File: src/rtl/shift_arb_seq_pkg.sv
// Shared types for the shift arbiter/sequencer: operation codes, sequencer
// states and a small helper that classifies an operation.
package shift_arb_seq_pkg;

    // Operation codes on op0/op1. Bit 0 is the first-pass direction
    // (1 = left), and bit 1 marks a rotate.
    typedef enum logic [1:0] {
        SHOP_SRL = 2'b00,
        SHOP_SLL = 2'b01,
        SHOP_ROR = 2'b10,
        SHOP_ROL = 2'b11
    } shOp_t;

    // Sequencer states.
    typedef enum logic [1:0] {
        ST_IDLE  = 2'b00,
        ST_PASS1 = 2'b01,
        ST_PASS2 = 2'b10,
        ST_DONE  = 2'b11
    } seqState_t;

    // A rotate uses two shifter passes whose results are OR'd together.
    function automatic logic isRotate(input shOp_t op);
        return op[1];
    endfunction

endpackage

File: src/rtl/shift_rr_arb2.sv
// Two-way round-robin arbiter. A lone requester always wins. On a tie, the
// requester that did not win last time wins. The grant is one-hot or zero.
module shift_rr_arb2 (
    input  logic [1:0] req,
    input  logic       last,
    output logic [1:0] grant
);

    // Pass single requests straight through; break ties against the last winner.
    always_comb begin
        grant = req;
        if (req == 2'b11) begin
            grant = last ? 2'b01 : 2'b10;
        end
    end

endmodule

File: src/rtl/shift_arb_seq.sv
// Shares one combinational barrel shifter between two requesters. Picks a
// winner round-robin, latches its operands, and drives the shifter for one
// pass (logical shifts) or two OR'd passes (rotates). The result then comes
// back with a one-cycle done pulse.
//
// Handshake: reqN is a level that is sampled only in IDLE. gntN pulses for
// the one cycle after the operands were latched, and the requester drops reqN
// from then on. A reqN still high in IDLE is a new request. doneN pulses for
// one cycle while res holds the result for requester N.
module shift_arb_seq
    import shift_arb_seq_pkg::*;
#(
    parameter int DATA_WIDTH  = 32,
    parameter int SHAMT_WIDTH = 5
) (
    input  logic                  CLK,
    input  logic                  RST,
    input  logic                  req0,
    input  logic                  req1,
    input  logic [DATA_WIDTH-1:0] d0,
    input  logic [DATA_WIDTH-1:0] d1,
    input  logic [DATA_WIDTH-1:0] s0,
    input  logic [DATA_WIDTH-1:0] s1,
    input  logic [1:0]            op0,
    input  logic [1:0]            op1,
    output logic                  gnt0,
    output logic                  gnt1,
    output logic                  done0,
    output logic                  done1,
    output logic [DATA_WIDTH-1:0] res,
    output logic [DATA_WIDTH-1:0] sh_d,
    output logic [DATA_WIDTH-1:0] sh_s,
    output logic                  sh_lnr,
    input  logic [DATA_WIDTH-1:0] sh_y,
    output seqState_t             dbgState
);

    seqState_t             state;
    seqState_t             stateNext;
    logic                  lastGrant;
    logic                  owner;
    logic [DATA_WIDTH-1:0] dReg;
    logic [DATA_WIDTH-1:0] sReg;
    shOp_t                 opReg;
    logic [1:0]            grant;
    logic [SHAMT_WIDTH-1:0] rotAmt;
    logic                  needPass2;

    // The rotate amount is the shift amount modulo DATA_WIDTH. A rotate by
    // zero finishes after the first pass.
    assign rotAmt    = sReg[SHAMT_WIDTH-1:0];
    assign needPass2 = isRotate(opReg) && (rotAmt != '0);
    assign dbgState  = state;

    shift_rr_arb2 uArb (
        .req   ({req1, req0}),
        .last  (lastGrant),
        .grant (grant)
    );

    // State register.
    always_ff @(posedge CLK) begin
        if (!RST) begin
            state <= ST_IDLE;
        end else begin
            state <= stateNext;
        end
    end

    // Next-state logic: IDLE -> PASS1 -> [PASS2] -> DONE -> IDLE.
    always_comb begin
        stateNext = state;
        case (state)
            ST_IDLE:  if (grant != 2'b00) stateNext = ST_PASS1;
            ST_PASS1: stateNext = needPass2 ? ST_PASS2 : ST_DONE;
            ST_PASS2: stateNext = ST_DONE;
            ST_DONE:  stateNext = ST_IDLE;
            default:  stateNext = ST_IDLE;
        endcase
    end

    // Operand latches, round-robin history, grant pulse and result register.
    always_ff @(posedge CLK) begin
        if (!RST) begin
            lastGrant <= 1'b1;
            owner     <= 1'b0;
            dReg      <= '0;
            sReg      <= '0;
            opReg     <= SHOP_SRL;
            res       <= '0;
            gnt0      <= 1'b0;
            gnt1      <= 1'b0;
        end else begin
            gnt0 <= 1'b0;
            gnt1 <= 1'b0;
            case (state)
                ST_IDLE: begin
                    if (grant != 2'b00) begin
                        owner     <= grant[1];
                        lastGrant <= grant[1];
                        dReg      <= grant[1] ? d1 : d0;
                        sReg      <= grant[1] ? s1 : s0;
                        opReg     <= shOp_t'(grant[1] ? op1 : op0);
                        gnt0      <= grant[0];
                        gnt1      <= grant[1];
                    end
                end
                ST_PASS1: res <= (isRotate(opReg) && (rotAmt == '0)) ? dReg : sh_y;
                ST_PASS2: res <= res | sh_y;
                default: ;
            endcase
        end
    end

    // Shifter drive and done pulse. The shifter inputs stay at zero outside
    // the two pass states.
    always_comb begin
        done0  = 1'b0;
        done1  = 1'b0;
        sh_d   = '0;
        sh_s   = '0;
        sh_lnr = 1'b0;
        case (state)
            ST_PASS1: begin
                sh_d   = dReg;
                sh_s   = isRotate(opReg) ? DATA_WIDTH'(rotAmt) : sReg;
                sh_lnr = opReg[0];
            end
            ST_PASS2: begin
                sh_d   = dReg;
                sh_s   = DATA_WIDTH'(DATA_WIDTH) - DATA_WIDTH'(rotAmt);
                sh_lnr = ~opReg[0];
            end
            ST_DONE: begin
                done0 = ~owner;
                done1 = owner;
            end
            default: ;
        endcase
    end

endmodule

File: config.mk
export PLATFORM = ihp-sg13g2
export DESIGN_NAME = shift_arb_seq
export DESIGN_NICKNAME = d
export VERILOG_FILES = /design/src/rtl/shift_arb_seq_pkg.sv /design/src/rtl/shift_rr_arb2.sv /design/src/rtl/shift_arb_seq.sv
export SDC_FILE = /design/constraint.sdc
export NUM_CORES = 1
export LEC_CHECK = 0
export ABC_AREA = 1
export BUFFER_PORTS_ARGS = -buffer_cell sg13g2_buf_2
export CAP_MARGIN = 25
export CORE_UTILIZATION = 24
export CTS_BUF_LIST = sg13g2_buf_8
export DETAILED_ROUTE_END_ITERATION = 10
export PLACE_DENSITY = 0.48
export SLEW_MARGIN = 20
export SYNTH_ARGS = -nofsm -noshare
export SYNTH_HDL_FRONTEND = slang
export SYNTH_SLANG_ARGS = --single-unit
File: constraint.sdc
create_clock -name CLK -period 1.1 [get_ports CLK]
set_input_delay 0.11 -clock CLK [delete_from_list [all_inputs] [get_ports CLK]]
set_output_delay 0.11 -clock CLK [all_outputs]
set_load 0.1 [all_outputs]
==> metrics.md, run 1 <==
| Metric | Value |
|---|---|
| CP max FO | 4 |
| Routed via count | 6566 |
| Avg WL per Cell | roughly 28 µm |
| Placement-stage cell area | 18000 µm² |
| Seq/Total Area, Yosys | 0.448 |
| Min Tclk post-route | 1.28 ns |
| Power consumption | between 0.01 and 0.015 W |
| Pin count of the biggest net entering global routing | 17 |
| First-pass GRT wire length | 54600 µm |
| Reg2reg start | dbgState[0]$_SDFFE_PN0P_ |
| # H-tree levels | 4 |
| Gate Count Post-Synth | 807 |
| Status | complete, but fails checks |
| Vias per cell | between 4 and 5 |
| Core ar. | roughly 47000 µm² |
| Crit path largest cell delay | 0.23 ns |
| FMAX | a little under 800 MHz |
| Failing checks | fanout limit, setup timing |
| Final period util | 1.17 |
| Post-synth top area cell | dfrbpq_1 |
| Max_cap viols | 0 |
| Gr ovfl total | 0 |
| Final #Nets | ~1500 |
| Starting Density | 0.243 |
| Die Y | 253 µm |
| Post-place setup slack | -0.0812 ns |
| Tot GR Track Use | 0.0771 |
| Routability-driven placement congestion ratio | 0.574 |
| Post-synthesis mux area share | 0 |
| Synth top area cells | dfrbpq_1 (45%), a21oi_1 (14%), nand2_1 (8.8%), o21ai_1 (7.5%), nor2b_1 (6.7%) |
| Commonest non-fill, non-tap cells in the layout | buf_2 (229), a21oi_1 (163), nand2_1 (121), nor2b_2 (109), tiehi (104) |
| Largest family of logic cells by synthesized area | simple AND/OR/NAND/NOR gates |
| Clk buf depth | 2 |
| Most common cell after layout, fill and taps aside | buf_2 |
| Mapped Area | 11400 µm² |
| Compound-Gate Fraction of Synth Area | 0.215 |
| Worst Hold Class | input pin to flip-flop |
| Port Buffers | 270 |
| Antenna diode count | 0 |
| Hold path depth | 3 |
| Area added between synthesis and finish | 74.3% |
| Reg2reg setup slack | -0.12 ns |
| Yosys Warn Count | 1 |
| Die X | 253 µm |
| Total negative slack | -11.81 ns |
| Max-fanout violation count | 1 |
| Final hold violations | 0 |
| Drt drc | 0 |
| Max-slew violation count | 0 |
| Clk root buf | buf_8 |
| CP Cell Sequence | inv_8, nor2_2, nand2_2, buf_1, o21ai_1, buf_16 |
| Crit Path Category | flip-flop to output port |
| Reg clk slew, reported paths | 0.04 ns |
| Post-DRT Antenna Nets | 0 |
| Least-Margin Pin Slew | 0.267 ns |
| Maximum vdd ir drop | 0.0109 V |
| Worst skew pair latency | 0.24 ns |
| Seq cells post-synth | about 100 |
| Worst Slack Setup Final | -0.185 ns |
| RSZ-0062 raised after global routing | true |
| Synth Area per Inst | 14.1 µm² |
| Reg2reg path depth | 10 |
| Buffers & Inverters on Critical Path | 3 |
| Final instance area | 19800 µm² |
| Initial antenna violation count | 0 |
| CP delay by family, top | buffers and inverters |
| 1st-iter DRT viols | between 200 and 300 |
| Post-synthesis cell type count | 24 |
| Lkg Pwr | roughly 1900 nW |
| Synth top area share | 0.448 |
| Top-level port count | 271 |
| Worst Min Path Start | s0[29] |
| PD cells | 702 nW/µm² |
| Crit path required time | 0.99 ns |
| Worst path arrival time | 1.17 ns |
| Worst Hold End | sReg[29]$_SDFFE_PN0P_ |
| Worst Setup Start Kind | flip-flop |
| # Taps | 0 |
| Crit-path slowest cell | dfrbpq_2 |
| XOR/XNOR share of the synthesized area | 0.00383 |
| # rows | 57 |
| Dpl hpwl | 30900 µm |
| CTS tree | done |
| CTS sink cnt | 104 |
| Fraction of layout cells with a size suffix above 1 | 0.437 |
| CP endpoint kind | output port |
| Final WL | 37300 µm |
| Drt pass-1 iters | 7 |
| R2r endpoint | res[5]$_SDFFE_PN0P_ |
| Rel. slew slack | 0.894 |
| DIE AREA | about 64000 µm² |
| Worst-case clock skew | 0.00662 ns |
| Total CTS buffers | 17 |
| Final setup viols | 98 |
| Final core occ | 0.424 |
| Vias in the first global route | 7304 |
| Simple-gate share of the synthesized area | 0.252 |
-- cell families after synthesis --
logic type      Yosys count
buf+inv                 110
compound gates          269
other cells               1
xor+xnor                  3
simple gates            320
flops                   104
-- per-layer routing --
layer   wire length (µm)  vias to the layer above  global-route usage  part of all wire
Metal5                 0                        -                   0                 0
Metal4               539                        2            0.000878             0.014
Metal3             17900                       62               0.135              0.48
Metal2             18900                     2865               0.176              0.51
Metal1                 -                     3637                   -                 -
-- power breakdown --
group          internal [W]  total (W)  switching (W)
combinational       0.00261    0.00565        0.00304
sequential          0.00580    0.00604       0.000235
clock               0.00115    0.00220        0.00105
-- registers in the layout (all words and copies together) (netlist names) --
register	count
gnt1	1
gnt0	1
dbgState	2
owner	1
lastGrant	1
dReg	32
sReg	32
opReg	2
res	32
-- worst max-delay path by stage --
| stage | startpoint | end | slack (ns) | cells past startpoint |
|---|---|---|---|---|
| after floorplan | dbgState[0]$_SDFFE_PN0P_ | sh_s[5] | -0.54 | 7 |
| after global placement | dbgState[0]$_SDFFE_PN0P_ | res[4]$_SDFFE_PN0P_ | -0.05 | 7 |
| after detailed placement | dbgState[0]$_SDFFE_PN0P_ | res[4]$_SDFFE_PN0P_ | -0.08 | 7 |
| after CTS | dbgState[0]$_SDFFE_PN0P_ | sh_s[5] | -0.24 | 6 |
| after global routing | dbgState[0]$_SDFFE_PN0P_ | sh_s[5] | -0.29 | 6 |
| final | dbgState[0]$_SDFFE_PN0P_ | sh_s[5] | -0.18 | 6 |
-- worst register-to-register path, delay by kind of cell, from the launching register on --
| family | cells | stage delay, ns |
|---|---|---|
| AO/OA/AOI/OAI | 2 | 0.10 |
| AND/OR/NAND/NOR | 4 | 0.45 |
| buffers and inverters | 4 | 0.32 |
| flip-flops | 1 | 0.23 |
-- cell type report --
| type | count | area, µm² |
|---|---|---|
| flip-flops and latches | 104 | 5100 |
| repair buffers | 446 | 7470 |
| clock buffers | 17 | 401 |
| inverters | 45 | 278 |
| multi-input cells | 592 | 5750 |
| clock inverters | 8 | 43.5 |
| tie cells | 104 | 755 |
| fillers | 2951 | 26900 |
-- Yosys cell counts --
cell and instances:
a21oi_1 174, nand2_1 138, dfrbpq_1 104, o21ai_1 94, nor2b_1 84, inv_1 42, nor2b_2 40, buf_1 35
nand2_2 33, buf_2 20, nor2_1 11, buf_8 9, nor2_2 4, inv_2 3, nor3_1 3, xnor2_1 3
nand3_1 2, nor4_1 2, a21oi_2 1, buf_4 1, nand3b_1 1, nand4_1 1, nor3_2 1, tiehi 1
-- repair_timing --
| item | 4_1_cts | 5_1_grt |
|---|---|---|
| resized for setup | 73 | 67 |
| setup buffers | 32 | 14 |
| hold buffers | 0 | 2 |
| endpoints found under the setup margin | 99 | 144 |
| endpoints found under the hold margin | 0 | 2 |
| pin swaps | 6 | 7 |
-- per-stage QoR --
| stage | cells | hold WS (ns) |
|---|---|---|
| after floorplan | 910 | 0.220 |
| after global placement | 1251 | 0.291 |
| after detailed placement | 1251 | 0.291 |
| after CTS | 1303 | 0.00540 |
| after global routing | 1316 | 0.00276 |
| final | 1316 | 0.0437 |
(Power assumes the default switching activity.)
==> inputs of run 2 (changes only) <==
--- a/config.mk
+++ b/config.mk
@@ -9,8 +9,9 @@
 export BUFFER_PORTS_ARGS = -buffer_cell sg13g2_buf_2
 export CAP_MARGIN = 25
-export CORE_UTILIZATION = 24
+export CORE_MARGIN = 24
+export CORE_UTILIZATION = 47
 export CTS_BUF_LIST = sg13g2_buf_8
 export DETAILED_ROUTE_END_ITERATION = 10
-export PLACE_DENSITY = 0.48
+export PLACE_DENSITY = 0.82
 export SLEW_MARGIN = 20
 export SYNTH_ARGS = -nofsm -noshare
==> constraint.sdc (replaced) <==
create_clock -name CLK -period 1.1 [get_ports CLK]
set_input_delay 0.22 -clock CLK [delete_from_list [all_inputs] [get_ports CLK]]
set_output_delay 0.22 -clock CLK [all_outputs]
set_load 0.1 [all_outputs]
==> metrics.md, run 2 (same netlist as run 1, synthesis figures left out) <==
| Metric | Value |
|---|---|
| Final #Nets | 1473 (-0.34%) |
| Gr ovfl total | 0 (unchanged) |
| FMAX | 737 MHz (-5.3%) |
| Maximum vdd ir drop | 0.0118 V (+7.7%) |
| WL Metal4 | 3440 µm (+540%) |
| CP startpoint | dbgState[0]$_SDFFE_PN0P_ |
| Max-fanout violation count | 1 (unchanged) |
| Post-DRT Antenna Nets | 0 (unchanged) |
| Pin count of the biggest net entering global routing | 17 (unchanged) |
| Fraction of layout cells with a size suffix above 1 | 0.450 (+0.0130) |
| Grt Metal4 use | 0.00899 (+0.00811) |
| Avg WL per Cell | 31.3 µm (+10%) |
| Port Buffers | 270 (unchanged) |
| # H-tree levels | 4 (unchanged) |
| Reg2reg setup slack | -0.16 ns (-0.04 ns) |
| Core ar. | 23400 µm² (-50%) |
| Tot GR Track Use | 0.119 (+0.0420) |
| Power consumption | 0.0140 W (+1.1%) |
| Worst-case clock skew | 0.00380 ns (-0.00282 ns) |
| Starting Density | 0.485 (+0.242) |
| WL Metal2 | 20900 µm (+11%) |
| RSZ-0062 raised after global routing | true |
| Status | complete, but fails checks |
| Routability-driven placement congestion ratio | 0.604 (+5.2%) |
| Reg2reg path depth | 10 (unchanged) |
| Lkg Pwr | 485 nW (-74%) |
| CP endpoint kind | output port |
| Reg clk slew, reported paths | 0.04 ns (about the same) |
| Metal2 Usage GRT | 0.302 (+0.126) |
| Die Y | 204 µm (-19%) |
| Worst Setup Start Kind | flip-flop |
| Area occupied by multi-input gates | 5790 µm² (+0.66%) |
| Final setup viols | 162 (+65%) |
| CTS tree | done |
| DIE AREA | 41400 µm² (-35%) |
| Crit path to | sh_s[21] |
| Crit path required time | 0.88 ns (-0.11 ns) |
| Top-level port count | 271 (unchanged) |
| Max-slew violation count | 0 (unchanged) |
| Least-Margin Pin Slew | 0.237 ns (-0.0294 ns) |
| Area added between synthesis and finish | 76.1% |
| Clk buf depth | 2 (unchanged) |
| PD cells | 702 nW/µm² (about the same) |
| Crit Path Category | flip-flop to output port |
| R2r endpoint | dReg[2]$_SDFFE_PN0P_ |
| Worst Hold Class | input pin to flip-flop |
| Routed via count | 7658 (+17%) |
| Final WL | 41300 µm (+11%) |
| Most common cell after layout, fill and taps aside | buf_2 |
| First-pass GRT wire length | 55100 µm (+0.76%) |
| Drt pass-1 iters | 5 (-2) |
| Max_cap viols | 0 (unchanged) |
| CTS sink cnt | 104 (unchanged) |
| Rel. slew slack | 0.905 (+0.0117) |
| CP max FO | 8 (+4) |
| Final core occ | 0.854 (+0.430) |
| Min Tclk post-route | 1.36 ns (+0.0715 ns) |
| Largest registers | dReg: 32 flops, res: 32 flops, sReg: 32 flops |
| Metal3 Use GR | 0.180 (+0.0446) |
| # rows | 40 (-30%) |
| Dpl hpwl | 30600 µm (-0.97%) |
| Drt drc | 0 (unchanged) |
| Total CTS buffers | 17 (unchanged) |
| Grt peak-use layer | Metal2 |
| Post-place setup slack | -0.0983 ns (-0.0171 ns) |
| Vias in the first global route | 7270 (-0.47%) |
| Final period util | 1.23 (+0.0650) |
| Commonest non-fill, non-tap cells in the layout | buf_2 (235), a21oi_1 (158), nand2_1 (115), tiehi (104), nor2b_2 (103) |
| Initial antenna violation count | 0 (unchanged) |
| Worst Slack Setup Final | -0.256 ns (-0.0715 ns) |
| Clk root buf | buf_8 |
| Vias per cell | 5.81 (+16%) |
| Seq. cell area | 5110 µm² (about the same) |
| Failing checks | fanout limit, setup timing |
| Reg2reg start | dbgState[0]$_SDFFE_PN0P_ |
| Cts-stage hold buffer count | 0 (unchanged) |
| 1st-iter DRT viols | 704 (+140%) |
| Worst skew pair latency | 0.24 ns (about the same) |
| # Taps | 0 (unchanged) |
| Worst path arrival time | 1.14 ns (-0.03 ns) |
| Final hold violations | 0 (unchanged) |
| Die X | 204 µm (-19%) |
| Antenna diode count | 0 (unchanged) |
| Fill cells | 744 (-75%) |
| DR WL Metal3 | 16900 µm (-5.8%) |
==> run 2: worst min path at each step <==
stage                            from                endpoint  slack [ns]  cells after the start
2_1_floorplan  lastGrant$_SDFFE_PN1P_  lastGrant$_SDFFE_PN1P_        0.30                      2
3_3_place_gp    sReg[17]$_SDFFE_PN0P_   sReg[17]$_SDFFE_PN0P_        0.32                      2
3_5_place_dp    sReg[23]$_SDFFE_PN0P_   sReg[23]$_SDFFE_PN0P_        0.32                      2
4_1_cts                        s0[17]   sReg[17]$_SDFFE_PN0P_        0.14                      3
5_1_grt                        s0[17]   sReg[17]$_SDFFE_PN0P_        0.13                      3
6_report                       op0[1]   opReg[1]$_SDFFE_PN0P_        0.15                      3
==> run 2: metal layers <==
layer,vias up,part of all wire
Metal1,3629,-
Metal2,3565,0.51
Metal3,454,0.41
Metal4,10,0.083
Metal5,-,0.00094
==> run 2: where the power goes <==
group	internal (W)	switching [W]
clock	0.00117	0.00102
sequential	0.00580	0.000252
combinational	0.00263	0.00317
total	0.00960	0.00444
==> run 2: per-stage QoR <==
step,cells,setup TNS (ns),area (µm²),hold WS (ns)
2_1_floorplan,910,-28.47,12600,0.295
3_3_place_gp,1243,0,18200,0.319
3_5_place_dp,1244,-1.65,18200,0.324
4_1_cts,1300,-16.57,19300,0.135
5_1_grt,1318,-33.38,20000,0.132
6_report,1318,-22.40,20000,0.154
==> run 2: what timing repair did <==
action / in CTS / in global routing
resized for setup: 75 / 71
setup buffers: 38 / 22
pin swaps: 17 / 17
setup endpoints to repair: 91 / 164
==> run 2: cell type report <==
type / instances / share of cell area
repair buffers: 441 / 0.380
multi-input cells: 592 / 0.289
flip-flops and latches: 104 / 0.255
tie cells: 104 / 0.0377
clock buffers: 17 / 0.0200
inverters: 45 / 0.0137
clock inverters: 15 / 0.00408
==> run 2: critical path, cell delays in order, from the launching register on <==
cell and delay [ns]:
dfrbpq_2 0.22, inv_8 0.03, nor2_2 0.10, nand2_2 0.09, buf_4 0.12, buf_4 0.10, nor2b_2 0.11, buf_16 0.12
==> inputs of run 3 (changes only) <==
--- a/config.mk
+++ b/config.mk
@@ -6,9 +6,8 @@
 export NUM_CORES = 1
 export LEC_CHECK = 0
-export ABC_AREA = 1
 export BUFFER_PORTS_ARGS = -buffer_cell sg13g2_buf_2
 export CAP_MARGIN = 25
 export CORE_MARGIN = 24
-export CORE_UTILIZATION = 47
+export CORE_UTILIZATION = 48
 export CTS_BUF_LIST = sg13g2_buf_8
 export DETAILED_ROUTE_END_ITERATION = 10
==> constraint.sdc (replaced) <==
create_clock -name CLK -period 1.1 [get_ports CLK]
set_input_delay 0.11 -clock CLK [delete_from_list [all_inputs] [get_ports CLK]]
set_output_delay 0.11 -clock CLK [all_outputs]
set_load 0.1 [all_outputs]
==> metrics.md, run 3 <==
| Metric | Value |
|---|---|
| Status | complete, but fails checks |
| Failing checks | fanout limit, setup timing |
| Reg clk slew, reported paths | 0.03 ns (about the same) |
| Worst skew pair latency | 0.24 ns (about the same) |
| Final instance area | 20100 µm² (+0.66%) |
| Max-fanout violation count | 1 (unchanged) |
| FMAX | 813 MHz (+10%) |
| PD cells | 662 nW/µm² (-5.7%) |
| Final WL | 36800 µm (-11%) |
| CP delay by family, top | buffers and inverters |
| Final #Nets | 1429 (-3.0%) |
| Mapped Area | 12700 µm² (+12%) |
| Synth Area per Inst | 16.4 µm² (+17%) |
| Crit-path slowest cell | dfrbpq_2 |
| DIE AREA | 44400 µm² (+7.1%) |
| Top-level port count | 271 (unchanged) |
| Post-synthesis cell type count | 33 (+38%) |
| CP dominant cell by count | buf_8 |
| Worst path arrival time | 1.12 ns (-0.02 ns) |
| Min Tclk post-route | 1.23 ns (-0.126 ns) |
| Final setup viols | 105 (-35%) |
| Max_cap viols | 0 (unchanged) |
| Power consumption | 0.0133 W (-5.0%) |
| Commonest non-fill, non-tap cells in the layout | buf_2 (237), inv_1 (141), tiehi (104), dfrbpq_1 (98), buf_16 (74) |
| Starting Density | 0.493 (+0.00813) |
| Final period util | 1.12 (-0.114) |
| Worst Hold Class | input pin to flip-flop |
| Post-synth top cells | inv_1 (137), dfrbpq_1 (104), and2_1 (91) |
| Seq/Total Area, Yosys | 0.401 (-0.0470) |
| Area occupied by multi-input gates | 5830 µm² (+0.66%) |
| Total negative slack | -8.10 ns (+14.30 ns) |
| Top FF cell, synth | dfrbpq_1 |
| Lkg Pwr | 605 nW (+25%) |
| Antenna diode count | 0 (unchanged) |
| DR WL Metal3 | 15100 µm (-10%) |
| # H-tree levels | 4 (unchanged) |
| Rel. slew slack | 0.901 (-0.00413) |
| # Taps | 0 (unchanged) |
| Fill cells | 958 (+29%) |
| Seq cells post-synth | 104 (unchanged) |
| Worst-case clock skew | 0.00402 ns (+0.000227 ns) |
| CP endpoint kind | output port |
| Maximum vdd ir drop | 0.0104 V (-11%) |
| Pin count of the biggest net entering global routing | 17 (unchanged) |
| Area added between synthesis and finish | 58.7% |
| Port Buffers | 270 (unchanged) |
| First-pass GRT wire length | 52200 µm (-5.2%) |
| Die Y | 211 µm (+3.5%) |
| Seq. cell area | 5110 µm² (unchanged) |
| Largest registers | dReg: 32 flops, res: 32 flops, sReg: 32 flops |
| Post-synth top area cell | dfrbpq_1 |
| Buffers & Inverters on Critical Path | 4 (unchanged) |
| Crit path required time | 0.99 ns (+0.11 ns) |
| Gr ovfl total | 0 (unchanged) |
| Core ar. | 25800 µm² (+9.9%) |
| Synth top area share | 0.401 (-0.0470) |
| # rows | 42 (+5.0%) |
| Least-Margin Pin Slew | 0.248 ns (+0.0104 ns) |
| Crit path largest cell delay | 0.19 ns (-0.03 ns) |
| WL Metal4 | 1160 µm (-66%) |
| Top-count cell post-synth | inv_1 |
| Final core occ | 0.782 (-0.0716) |
| Most common cell after layout, fill and taps aside | buf_2 |
| Worst Setup Start Kind | flip-flop |
| Dpl hpwl | 29000 µm (-5.4%) |
| Placed insts | 1192 (-4.2%) |
| Vias in the first global route | 6962 (-4.2%) |
| Avg WL per Cell | 29.0 µm (-7.4%) |
| CTS sink cnt | 104 (unchanged) |
| Initial antenna violation count | 0 (unchanged) |
| WL Metal2 | 20400 µm (-2.4%) |
| Tot GR Track Use | 0.105 (-0.0145) |
| CTS tree | done |
| Max-slew violation count | 0 (unchanged) |
| Fin cells | 1267 (-3.9%) |
| Drt pass-1 iters | 5 (unchanged) |
| 1st-iter DRT viols | 456 (-35%) |
| Vias per cell | 5.43 (-6.5%) |
| Routability-driven placement congestion ratio | 0.592 (-2.1%) |
| Crit Path Category | flip-flop to output port |
| Post-DRT Antenna Nets | 0 (unchanged) |
| CP max FO | 5 (-3) |
| CP Cell Sequence | buf_1, nand2b_1, nand2_2, buf_8, buf_8, and2_2, buf_16 |
| RSZ-0062 raised after global routing | true |
| Clk buf depth | 2 (unchanged) |
| Clk root buf | buf_8 |
| Die X | 211 µm (+3.5%) |
| Yosys Warn Count | 1 (unchanged) |
| Gate Count Post-Synth | 773 (-4.2%) |
| Synth top area cells | dfrbpq_1 (40%), mux2_1 (9.4%), nor3_2 (8.0%), and2_1 (6.5%), inv_1 (5.9%) |
| Final hold violations | 0 (unchanged) |
| Drt drc | 0 (unchanged) |
| Fraction of layout cells with a size suffix above 1 | 0.444 (-0.00636) |
| Total CTS buffers | 17 (unchanged) |
| Routed via count | 6880 (-10%) |
| Reg2reg setup slack | -0.10 ns (+0.06 ns) |
| Placement-stage cell area | 18500 µm² (+1.9%) |
| Worst Slack Setup Final | -0.130 ns (+0.126 ns) |
## run 3: changes by cell type after synthesis, sizes merged, moves of 9 or more
cell,delta
nor4,+32
nor3,+96
inv,+93
nor2,-9
a21oi,-105
and2,+91
mux2,+66
nor2b,-122
o21ai,-26
nand2,-164
## run 3: per-stage QoR
| stage | hold WS, ns | worst slack [ns] |
|---|---|---|
| finish | 0.0759 | -0.130 |
| global route | 0.0587 | -0.211 |
| CTS | 0.0530 | -0.157 |
| detailed placement | 0.316 | -0.0566 |
| global placement | 0.302 | 0.0761 |
| floorplan | 0.201 | -0.356 |
## run 3: cell families after synthesis
family,Yosys count,synth area share
flip-flops,104,0.401
AND/OR/NAND/NOR,249,0.245
other,1,0.000572
AO/OA/AOI/OAI,143,0.103
multiplexers,66,0.0943
XOR/XNOR,4,0.00457
buffers and inverters,206,0.151
## run 3: worst min-delay path, stage by stage
cell	delay, ns
buf_2	0.08
nand2_1	0.04
nor4_1	0.04
## run 3: worst paths after layout
kind                                               start               endpoint  cells past startpoint
worst min register to register     sReg[13]$_SDFFE_PN0P_  sReg[13]$_SDFFE_PN0P_                      2
worst min-delay path                                req0        gnt0$_SDFF_PN0_                      3
worst max register to register  dbgState[1]$_SDFFE_PN0P_   res[22]$_SDFFE_PN0P_                      9
worst max-delay path            dbgState[1]$_SDFFE_PN0P_               sh_d[25]                      7
## run 3: layout make-up
| cell class | count | area share |
|---|---|---|
| Clock buffer | 17 | 0.0199 |
| Clock inverter | 8 | 0.00216 |
| Inverter | 138 | 0.0386 |
| Multi-Input combinational cell | 462 | 0.289 |
| Sequential cell | 104 | 0.253 |
| Tie cell | 104 | 0.0375 |
| Timing Repair Buffer | 434 | 0.359 |
## run 3: timing repair
| item | in CTS | in global routing |
|---|---|---|
| pin swaps | 22 | 21 |
| resized for setup | 59 | 46 |
| setup buffers | 26 | 26 |
| gates cloned | 0 | 0 |
| endpoints found under the setup margin | 85 | 158 |
| hold endpoints to repair | 0 | 0 |
| hold buffers | 0 | 0 |
## run 3: layer usage
metal	vias up	global-route usage	part of all wire
Metal5	-	0	0.00084
Metal4	4	0.00383	0.032
Metal3	176	0.159	0.41
Metal2	3191	0.268	0.56
Metal1	3509	-	-
## run 3: report_power, final
| group | internal [W] | switching (W) |
|---|---|---|
| registers | 0.00579 | 0.000243 |
| clock network | 0.00115 | 0.000969 |
| logic | 0.00234 | 0.00284 |
| total | 0.00928 | 0.00405 |
